## config.mk

```make
export PLATFORM = ihp-sg13g2
export DESIGN_NAME = jtpopeye_vtimer
export DESIGN_NICKNAME = d
export VERILOG_FILES = /design/src/rtl/jtpopeye_vtimer.sv
export SDC_FILE = /design/constraint.sdc
export NUM_CORES = 1
export LEC_CHECK = 0
export BUFFER_PORTS_ARGS = -buffer_cell sg13g2_buf_4
export CAP_MARGIN = 20
export CORE_MARGIN = 25
export CORE_UTILIZATION = 23
export CTS_CLUSTER_DIAMETER = 40
export DETAILED_ROUTE_END_ITERATION = 8
export GPL_TIMING_DRIVEN = 0
export PLACE_DENSITY = 0.46
export SYNTH_ARGS = -nofsm -noshare
export SYNTH_HDL_FRONTEND = slang
export SYNTH_SLANG_ARGS = --single-unit
```

## constraint.sdc

```tcl
create_clock -name clk -period 2.8 [get_ports clk]
set_clock_uncertainty 0.2 [all_clocks]
set_input_delay 0.56 -clock clk [delete_from_list [all_inputs] [get_ports clk]]
set_output_delay 0.56 -clock clk [all_outputs]
set_load 0.01 [all_outputs]
```

## src/rtl/jtpopeye_vtimer.sv

```systemverilog
// jtpopeye_vtimer -- video timing generator (H/V counters, blanking, sync,
// object-buffer init strobe and line/frame start pulses).
//
// Ports:
//   clk          system clock
//   rst_n        asynchronous active-low reset
//   cen          pixel clock enable; counters advance only when high
//   RV_n         screen flip (active low); inverts H and V outputs
//   H, V         horizontal / vertical count with flip applied
//   HB, VB       horizontal / vertical blank
//   HBD_n        HB with the DMA window at the end of HB removed (active low)
//   HS, VS       horizontal / vertical sync (active high)
//   INITEO_n     one-pixel strobe at the first pixel of vertical blank
//   line_start   one-clk pulse entering hc=0
//   frame_start  one-clk pulse entering hc=0, vc=0
//
// Build option: define JTPOPEYE_VTIMER_SYNC_EN to generate HS/VS; when it is
// undefined both sync outputs are tied low and no sync decode exists.

module jtpopeye_vtimer #(
  parameter int HW       = 9,
  parameter int VW       = 9,
  parameter int HTOTAL   = 384,
  parameter int HACT     = 256,
  parameter int HBD_EXT  = 16,
  parameter int HS_START = 288,
  parameter int HS_LEN   = 32,
  parameter int VTOTAL   = 264,
  parameter int VACT     = 224,
  parameter int VS_START = 240,
  parameter int VS_LEN   = 8
) (
  input  logic          clk,
  input  logic          rst_n,
  input  logic          cen,
  input  logic          RV_n,
  output logic [HW-1:0] H,
  output logic [VW-1:0] V,
  output logic          HB,
  output logic          HBD_n,
  output logic          VB,
  output logic          HS,
  output logic          VS,
  output logic          INITEO_n,
  output logic          line_start,
  output logic          frame_start
);

  generate
    if (HTOTAL > 2**HW || VTOTAL > 2**VW || HACT >= HTOTAL ||
        VACT >= VTOTAL || HBD_EXT > HTOTAL - HACT) begin : g_bad_params
      $fatal(1, "jtpopeye_vtimer: inconsistent timing parameters");
    end
  endgenerate

  // Thresholds are one bit wider than the counters so that limits equal to
  // 2**HW (or 2**VW) still compare correctly.
  localparam logic [HW:0]   HACT_X    = (HW+1)'(HACT);
  localparam logic [HW:0]   HBD_END_X = (HW+1)'(HTOTAL - 1 - HBD_EXT);
  localparam logic [VW:0]   VACT_X    = (VW+1)'(VACT);
  localparam logic [HW-1:0] HLAST     = HW'(HTOTAL - 1);
  localparam logic [VW-1:0] VLAST     = VW'(VTOTAL - 1);

  logic [HW-1:0] hc_reg, hc_next;
  logic [VW-1:0] vc_reg, vc_next;
  logic [HW:0]   hx;
  logic [VW:0]   vx;

  always_comb begin
    hc_next = hc_reg + 1'b1;
    vc_next = vc_reg;
    if (hc_reg == HLAST) begin
      hc_next = '0;
      vc_next = (vc_reg == VLAST) ? '0 : vc_reg + 1'b1;
    end
  end

  // Every output is decoded from the *next* count so it lands in the same
  // cycle as the counter update.
  assign hx = {1'b0, hc_next};
  assign vx = {1'b0, vc_next};

  always_ff @(posedge clk or negedge rst_n) begin
    if (!rst_n) begin
      hc_reg      <= '0;
      vc_reg      <= '0;
      H           <= '0;
      V           <= '0;
      HB          <= 1'b0;
      HBD_n       <= 1'b1;
      VB          <= 1'b0;
      INITEO_n    <= 1'b1;
      line_start  <= 1'b0;
      frame_start <= 1'b0;
    end else begin
      line_start  <= 1'b0;
      frame_start <= 1'b0;
      if (cen) begin
        hc_reg      <= hc_next;
        vc_reg      <= vc_next;
        // Flip is sampled only here, so RV_n changes wait for the next cen.
        H           <= RV_n ? hc_next : ~hc_next;
        V           <= RV_n ? vc_next : ~vc_next;
        HB          <= hx >= HACT_X;
        HBD_n       <= !(hx >= HACT_X && hx <= HBD_END_X);
        VB          <= vx >= VACT_X;
        INITEO_n    <= !(hc_next == '0 && vx == VACT_X);
        line_start  <= hc_next == '0;
        frame_start <= hc_next == '0 && vc_next == '0;
      end
    end
  end

`ifdef JTPOPEYE_VTIMER_SYNC_EN
  localparam logic [HW:0] HS_BEG_X = (HW+1)'(HS_START);
  localparam logic [HW:0] HS_END_X = (HW+1)'(HS_START + HS_LEN);
  localparam logic [VW:0] VS_BEG_X = (VW+1)'(VS_START);
  localparam logic [VW:0] VS_END_X = (VW+1)'(VS_START + VS_LEN);

  always_ff @(posedge clk or negedge rst_n) begin
    if (!rst_n) begin
      HS <= 1'b0;
      VS <= 1'b0;
    end else if (cen) begin
      HS <= hx >= HS_BEG_X && hx < HS_END_X;
      VS <= vx >= VS_BEG_X && vx < VS_END_X;
    end
  end
`else
  assign HS = 1'b0;
  assign VS = 1'b0;
`endif

endmodule
```

=== Yosys cells after proc, flatten, opt, wreduce, memory -nomap -nowiden ===
Cells that the tools add are included.
W data, S select, Z words.

* Bits in registers: 42
* Input bits: 4
* Output and inout bits: 26
* Word-level logic and storage cells: 34

* Add/sub/neg operators: 2
* Order comparisons: 3
* Eq/ne operators: 3
* Mux-type cells: 7
* Bitwise logic cells: 2
* Reduce and logical (&&, ||, !) cells: 7

{| class="wikitable"
|+ Operators with widths
! kind !! count
|-
| $mux W9 || 5
|-
| $add A9 B1 Y9 const B || 2
|-
| $eq A9 B9 Y1 const B || 2
|-
| $logic_not A9 Y1 || 2
|-
| $not A9 Y9 || 2
|-
| $eq A9 B8 Y1 const B || 1
|-
| $ge A9 B8 Y1 const B || 1
|-
| $ge A9 B9 Y1 const B || 1
|-
| $le A9 B9 Y1 const B || 1
|-
| $logic_and A1 B1 Y1 || 3
|-
| $logic_not A1 Y1 || 2
|-
| $mux W1 || 2
|}

=== Longest topological paths before layout ===
Gate-level depths: netlist of run 1.

* Depth in word-level cells: 6
* Gate-level depth with buffers: 8
* Gate-level depth less buffers: 6

=== Worst setup path before layout of run 1 ===
No wires, ideal clock.

* Kind: register to register
* Start: register hc_reg[0]
* End: register INITEO_n
* Setup time: 0.127 ns
* Data arrival time: 1.370 ns
* Path slack: 1.103 ns
* Cell stages (with the launch flop): 9
* Buffers on the path: 2
* Cells stage by stage: dfrbpq_1 buf_8 nand4_1 buf_4 nor4_2 nor2b_2 xnor2_1 or4_2 o21ai_1

* Word-level cells in the longest chain between the ends: 5
* Elaborated cells between the ends (all ways): 8
* Those cells by class: add/sub (1); eq/ne (2); mux (2); reduce/logical (3)

{| class="wikitable"
|+ Ends and longest elaborated chain
! what !! line !! RTL
|-
| from (decl) || 64 || <nowiki>logic [HW-1:0] hc_reg, hc_next;</nowiki>
|-
| from (signal assigned) || 99 || <nowiki>hc_reg <= hc_next;</nowiki>
|-
| $add A9 B1 Y9 / $eq A9 B9 Y1 (equally long branches) || 70, 72 ||
|-
| $mux W9 || 72 || <nowiki>if (hc_reg == HLAST) begin</nowiki>
|-
| $logic_not A9 Y1 / $eq A9 B8 Y1 (equally long branches) || 107 || <nowiki>INITEO_n <= !(hc_next == '0 && vx == VACT_X);</nowiki>
|-
| $logic_and A1 B1 Y1 * || 107 ||
|-
| $logic_not A1 Y1 * || 107 ||
|-
| to (signal assigned) || 107 ||
|-
| to (decl) || 44 || <nowiki>output logic INITEO_n,</nowiki>
|}

Mark *: on every way between the ends. The rest lies on a longest branch, timed or not.
A chain may end at the register's enable or synchronous reset.

=== Worst setup path after layout of run 1 ===
* Start: register hc_reg[1]
* End: register frame_start

* Word-level cells in the longest chain between the ends: 5
* Elaborated cells between the ends (all ways): 8
* Those cells by class: add/sub (1); eq/ne (1); mux (3); reduce/logical (3)

{| class="wikitable"
|+ Ends and longest elaborated chain
! what !! line !! RTL
|-
| $add A9 B1 Y9 / $eq A9 B9 Y1 (equally long branches) || 70, 72 ||
|-
| $mux W9 || 72 ||
|-
| $logic_not A9 Y1 || 109 || <nowiki>frame_start <= hc_next == '0 && vc_next == '0;</nowiki>
|-
| $logic_and A1 B1 Y1 * || 109 ||
|-
| $mux W1 * || 98 || <nowiki>if (cen) begin</nowiki>
|-
| to (signal assigned) || 94 || <nowiki>frame_start <= 1'b0;</nowiki>
|-
| to (signal assigned) || 97 || <nowiki>frame_start <= 1'b0;</nowiki>
|-
| to (signal assigned) || 109 ||
|-
| to (decl) || 46 || <nowiki>output logic frame_start</nowiki>
|}

Marked as above.

==> impl_metrics.csv, run 1 <==
group,metric,value,unit
clocking,cts_resized,0,
clocking,clock_path_buffers,2,
route,avgRoutedWirePerCell,27.0,microns
timing,fin_crit,2.00,ns
floorplan,die_h,182,microns
clocking,cts_htree_levels,3,
floorplan,io_pins,30,
floorplan,die_area,33200,sq um
clocking,clock_latency,0.24,ns
setup_path,critical_path_class,"reg2reg",
timing,rsz0062_at_grt,"false",
hold_path,hold_path_class,"reg2reg",
route,dr.pass1.iters,4,
clocking,cts_root_buf,"buf_4",
timing,worst_slew_pin_slew,0.326,ns
synthesis,syn_inst,230,
floorplan,fp.dieW,182,microns
setup_path,worstSetupEndpointType,"flip-flop",
global_routing,antenna_found_initial,0,
setup_path,cp.arrival,1.87,ns
global_routing,grt_pass1_vias,1831,
route,dr_wl_metal3,3.34,mm
clocking,path_clk_slew,0.04,ns
hold_path,min_path_cells,2,
clocking,cts_buffers,9,
global_routing,grt_remaining_overflow,0,
clocking,numClockSinks,41,
route,wl_metal4,23,microns
timing,drv_slew,0,
setup_path,path_max_fanout,8,
floorplan,core_area,16900,sq um
synthesis,synth_cell_types,29,
synthesis,syn_area,4020,sq um
final_layout,diodes,0,
floorplan,start_util,23.8,%
final_layout,fin_area,4660,sq um
final_layout,nets,286,
route,drt_iter0_drc,38,
placement,port_buffers,25,
setup_path,start_kind,"flip-flop",
final_layout,area_growth,16.1,%
floorplan,taps,0,
timing,drv_fanout,0,
floorplan,placementRows,34,
power_and_ir_drop,peakVddDrop,3.63,mV
route,wl_metal2,4.39,mm
global_routing,grt_max_degree,9,
route,drc,0,
run,drv_cap,0,
outcome,outcome,"finished, final reports clean",
placement,gp_congestion,0.476,
timing,relSlewSlack,87.0,%
final_layout,layout-drive-gt1-share,17.4,%
route,ant_nets,0,
synthesis,yosysWarnings,1,
global_routing,grt_pass1_wl,12.3,mm
timing,hold_viol,0,
clocking,cts_tree,"built",
timing,post-route-period-util,71.6,%
placement,postPlaceCellArea,4490,sq um
final_layout,layout_common_cells,"41 x dfrbpq_1, 41 x buf_4, 33 x xnor2_1",
synthesis,ys_seq_elements,41,
synthesis,ys_seq_area_share,50.0,%
timing,clock.fmax,499,MHz
clocking,post_cts.repair.setup_buffers,0,
route,wl,7.76,mm
placement,dp_hpwl,5.96,mm
setup_path,worst-endpoint-required,2.67,ns
synthesis,syn_avg_cell_area,17.5,sq um
timing,timing.setup.tns,0,ns
route,avgViaCountPerCell,5.70,
global_routing,track_usage,3.38,%
final_layout,fill_cells,1159,
power_and_ir_drop,power_density,334,nW/um^2
setup_path,ff2ff_path_depth,6,
power_and_ir_drop,power.leakage,783,nW
clocking,cts-hold-fix-buffers,0,
route,vias,1637,
timing,finalSetupViolCount,0,
-- metrics by stage --
step	hold slack [ns]	cells	setup slack, ns	util, %	power (mW)
3_3_place_gp	0.0915	256	0.790	25.9	1.29
3_5_place_dp	0.0896	271	0.812	26.6	1.30
4_1_cts	0.105	287	0.788	27.6	1.58
2_1_floorplan	0.0668	231	1.10	-	1.17
5_1_grt	0.122	287	0.606	27.6	1.64
6_report	0.102	287	0.797	27.6	1.56
-- power by group --
group	switching [mW]	total (mW)	internal (mW)
clock network	0.146	0.273	0.126
logic	0.131	0.294	0.164
registers	0.0604	0.989	0.929
-- metal layers --
layer | global-route usage [%] | up-vias | share of wire (%)
Metal1 | - | 892 | -
Metal5 | 0 | - | 0
Metal3 | 5.35 | 8 | 43
Metal2 | 8.52 | 737 | 57
Metal4 | 0 | 0 | 0.30
-- cell families after synthesis --
kind of cell           Yosys count  share of synthesized area (%)
AO/OA/AOI/OAI                   34                           7.82
other                            1                          0.181
multiplexers                     5                           2.30
AND/OR/NAND/NOR                 79                           17.0
XOR/XNOR                        44                           15.9
flip-flops                      41                           50.0
buffers and inverters           26                           6.73
-- synth_stat cells --
master	instances	share of area, %
nor4_2	1	0.54
inv_1	10	1.4
nor3_2	1	0.41
nand4_1	5	1.4
or2_1	2	0.45
nand2b_2	1	0.36
nand2b_1	1	0.23
nand3_1	12	2.7
nor2b_2	1	0.32
mux2_2	1	0.50
or4_2	1	0.41
buf_4	7	2.5
nor3_1	3	0.68
or3_1	1	0.32
buf_1	6	1.1
a21o_1	1	0.32
nor4_1	2	0.54
nor2b_1	1	0.23
nand2_1	17	3.1
nor2_1	30	5.4
a22oi_1	1	0.27
dfrbpq_1	41	50
xor2_1	11	4.0
o21ai_1	10	2.3
mux2_1	4	1.8
xnor2_1	33	12
a21oi_1	22	5.0
buf_8	3	1.8
tielo	1	0.18
-- critical path, stage by stage, from the launching register on --
cell      delay (ns)
dfrbpq_1        0.27
nand4_1         0.20
buf_4           0.15
nor4_2          0.31
nor2b_2         0.30
mux2_2          0.22
nor4_1          0.19
-- path summary, 6_finish.rpt --
path	start	endpoint	slack [ns]
setup / recovery	hc_reg[1]	frame_start	0.80
hold / removal	V[0]	V[0]	0.10
setup reg to reg	hc_reg[1]	frame_start	0.80
hold reg to reg	V[0]	V[0]	0.10
max in group asynchronous	rst_n	H[2]	1.25
min in group asynchronous	rst_n	vc_reg[3]	0.46
-- area by class of cell --
cell class	count	area, sq um	share of cell area [%]
inverters	10	54.4	1.17
clock buffers	9	131	2.80
flip-flops and latches	41	2010	43.1
tie cells	2	14.5	0.311
clock inverters	7	38.1	0.817
plain buffers	16	216	4.63
repair buffers	40	472	10.1
multi-input cells	162	1730	37.1
Power figures use the tool's default switching activity.
==> inputs of run 2 (changes only) <==
--- a/config.mk
+++ b/config.mk
@@ -5,6 +5,7 @@
 export SDC_FILE = /design/constraint.sdc
 export NUM_CORES = 1
 export LEC_CHECK = 0
+export ABC_AREA = 1
 export BUFFER_PORTS_ARGS = -buffer_cell sg13g2_buf_4
 export CAP_MARGIN = 20
 export CORE_MARGIN = 25
@@ -12,7 +13,7 @@
 export CTS_CLUSTER_DIAMETER = 40
 export DETAILED_ROUTE_END_ITERATION = 8
 export GPL_TIMING_DRIVEN = 0
-export PLACE_DENSITY = 0.46
+export PLACE_DENSITY = 0.47
 export SYNTH_ARGS = -nofsm -noshare
 export SYNTH_HDL_FRONTEND = slang
 export SYNTH_SLANG_ARGS = --single-unit
==> constraint.sdc (replaced) <==
create_clock -name clk -period 1.8 [get_ports clk]
set_clock_uncertainty 0.2 [all_clocks]
set_input_delay 0.36 -clock clk [delete_from_list [all_inputs] [get_ports clk]]
set_output_delay 0.36 -clock clk [all_outputs]
set_load 0.01 [all_outputs]
==> run 2 against run 1 <==
Effect of this change:
- worst setup slack lost 0.72 ns
- sequential power grew 66%
- core utilization grew 1.4 points
- routed wire length shrank 1.2%
- critical path depth grew 7
- largest power group unchanged
==> impl_metrics.csv, run 2 <==
group,metric,value,unit
power_and_ir_drop,power.leakage,719,nW
setup_path,worst-endpoint-required,1.71,ns
timing,drv_slew,0,
route,wl,7.67,mm
setup_path,cp.arrival,1.63,ns
timing,rsz0062_at_grt,"true",
final_layout,area_growth,23.4,%
route,avgRoutedWirePerCell,25.1,microns
setup_path,ff2ff_path_depth,13,
timing,holdWs,0.102,ns
timing,drv_fanout,0,
clocking,cts-hold-fix-buffers,0,
final_layout,layout-drive-gt1-share,19.3,%
timing,relSlewSlack,89.2,%
synthesis,yosys-top-cells-count,"41 x dfrbpq_1, 32 x nor2_1, 27 x a21oi_1",
synthesis,synth_top_cell_by_area,"dfrbpq_1",
route,ant_nets,0,
floorplan,die_h,177,microns
final_layout,mostFrequentLayoutCell,"buf_1",
setup_path,start_kind,"flip-flop",
route,drc,0,
setup_path,cp_cell_sequence,"inv_4 -> nor3_2 -> nand4_1 -> nor3_2 -> nand4_1 -> buf_4 -> nor3_2 -> buf_2 -> nand3_1 -> nand2_2 -> nand2_2 -> buf_1 -> a21oi_2",
setup_path,critPathMaxStageDelay,0.21,ns
power_and_ir_drop,power,2.73,mW
setup_path,worstSetupEndpointType,"flip-flop",
route,drt_iter0_drc,68,
power_and_ir_drop,power_density,600,nW/um^2
hold_path,min_path_cells,2,
synthesis,synth_area_leaders,"dfrbpq_1 54%, xnor2_1 9.8%, a21oi_1 6.6%",
clocking,numClockSinks,41,
synthesis,syn_inst,227,
synthesis,synth.most_common_cell,"dfrbpq_1",
timing,hold_viol,0,
final_layout,fin_cells,306,
floorplan,placementRows,33,
synthesis,syn_area,3690,sq um
global_routing,grt_pass1_wl,11.8,mm
timing,clock.fmax,579,MHz
placement,postPlaceCellArea,4180,sq um
timing,worst_slew_pin_slew,0.270,ns
placement,gp_congestion,0.490,
synthesis,synth_cell_types,24,
route,vias,1666,
global_routing,metal4_usage,0,%
floorplan,taps,0,
power_and_ir_drop,peakVddDrop,10.4,mV
clocking,clock_path_buffers,2,
timing,timing.setup.tns,0,ns
setup_path,path_common_cell,"nor3_2",
route,dr.pass1.iters,4,
clocking,cts_tree,"built",
clocking,cts_htree_levels,3,
synthesis,synth_top_area_share,54.4,%
global_routing,grt_max_degree,9,
clocking,clock_latency,0.23,ns
setup_path,cp_slowest_cell,"dfrbpq_2",
timing,post-route-period-util,95.9,%
global_routing,grt_remaining_overflow,0,
final_layout,fill_cells,1076,
final_layout,layout_common_cells,"45 x buf_1, 36 x dfrbpq_1, 35 x buf_4",
floorplan,die_area,31200,sq um
placement,pre_cts_ws,-0.296,ns
final_layout,fin_area,4560,sq um
synthesis,synth_ff_type,"dfrbpq_1",
final_layout,nets,305,
placement,place_inst,269,
floorplan,io_pins,30,
global_routing,track_usage,3.48,%
synthesis,syn_avg_cell_area,16.3,sq um
final_layout,utilization,28.9,%
global_routing,use_metal3,5.66,%
hold_path,hold_path_class,"reg2reg",
global_routing,busiest_layer,"Metal2",
timing,layout_setup_ws,0.0737,ns
placement,dp_hpwl,5.79,mm
clocking,cts_root_buf,"buf_4",
synthesis,ys_seq_area_share,54.4,%
timing,finalSetupViolCount,0,
floorplan,fp.dieW,177,microns
clocking,cts_buffers,9,
synthesis,yosysWarnings,1,
floorplan,core_area,15700,sq um
outcome,outcome,"finished, final reports clean",
global_routing,grt_pass1_vias,1811,
floorplan,start_util,23.4,%
route,avgViaCountPerCell,5.44,
global_routing,grt_use_metal2,8.59,%
run,drv_cap,0,
timing,fin_crit,1.73,ns
final_layout,diodes,0,
setup_path,critical_path_class,"reg2reg",
clocking,path_clk_slew,0.04,ns
setup_path,path_max_fanout,4,
placement,port_buffers,25,
global_routing,antenna_found_initial,0,
synthesis,ys_seq_elements,41,
[run 2: cell types whose count changed after synthesis, moves of 4 or more]
cell / previous run / this run
xor2_1: 11 / 2
inv_1: 10 / 22
buf_1: 6 / 10
nand2_1: 17 / 25
xnor2_1: 33 / 25
nand2_2: 0 / 4
nand3_1: 12 / 8
a21oi_1: 22 / 27
buf_4: 7 / 0
[run 2: logic make-up (layout without fill, tap and decap cells)]
logic type	after synthesis	in the layout	synth area share, %
buffers and inverters	34	112	5.65
AOI/OAI and AO/OA	40	40	9.97
muxes	1	1	0.491
other	1	2	0.197
DFF	41	41	54.4
xor gates and xnor gates	27	27	10.6
and+or+nand+nor	83	83	18.7
[run 2: final timing paths]
check / slack [ns] / from / end
setup / recovery: 0.07 / hc_reg[2] / vc_reg[8]
hold / removal: 0.10 / H[1] / H[1]
setup reg to reg: 0.07 / hc_reg[2] / vc_reg[8]
hold reg to reg: 0.10 / H[1] / H[1]
max in group asynchronous: 0.59 / rst_n / V[6]
min in group asynchronous: 0.23 / rst_n / vc_reg[6]
[run 2: worst max-delay path, delay by kind of cell (launching register included)]
kind / cells / cell delay, ns
and+or+nand+nor: 8 / 0.79
buffers and inverters: 4 / 0.34
DFF: 1 / 0.21
AOI/OAI and AO/OA: 1 / 0.06
[run 2: power by group]
| part | switching, mW | internal, mW |
|---|---|---|
| registers | 0.103 | 1.54 |
| clock network | 0.217 | 0.195 |
| logic | 0.348 | 0.331 |
| total | 0.667 | 2.07 |
[run 2: layout make-up]
class                   instances  area [sq um]  area share (%)
flip-flops and latches         41          2020            44.3
multi-input cells             151          1500            32.9
repair buffers                 62           640            14.1
inverters                      23           134            2.95
clock buffers                   9           131            2.87
plain buffers                  11          81.6            1.79
clock inverters                 7          38.1           0.836
tie cells                       2          14.5           0.318
[run 2: timing repair]
action                                 4_1_cts  5_1_grt
pin swaps                                   10       14
resized for setup                            4       10
cloned                                       0        0
endpoints found under the hold margin        0        0
setup buffers                               11       11
setup endpoints to repair                   14       12
[run 2: layer usage]
metal | up-vias | part of all wire, % | routed length, microns
Metal4 | 0 | 1.2 | 93
Metal3 | 14 | 47 | 3640
Metal1 | 912 | - | -
Metal2 | 740 | 51 | 3940
Metal5 | - | 0 | 0
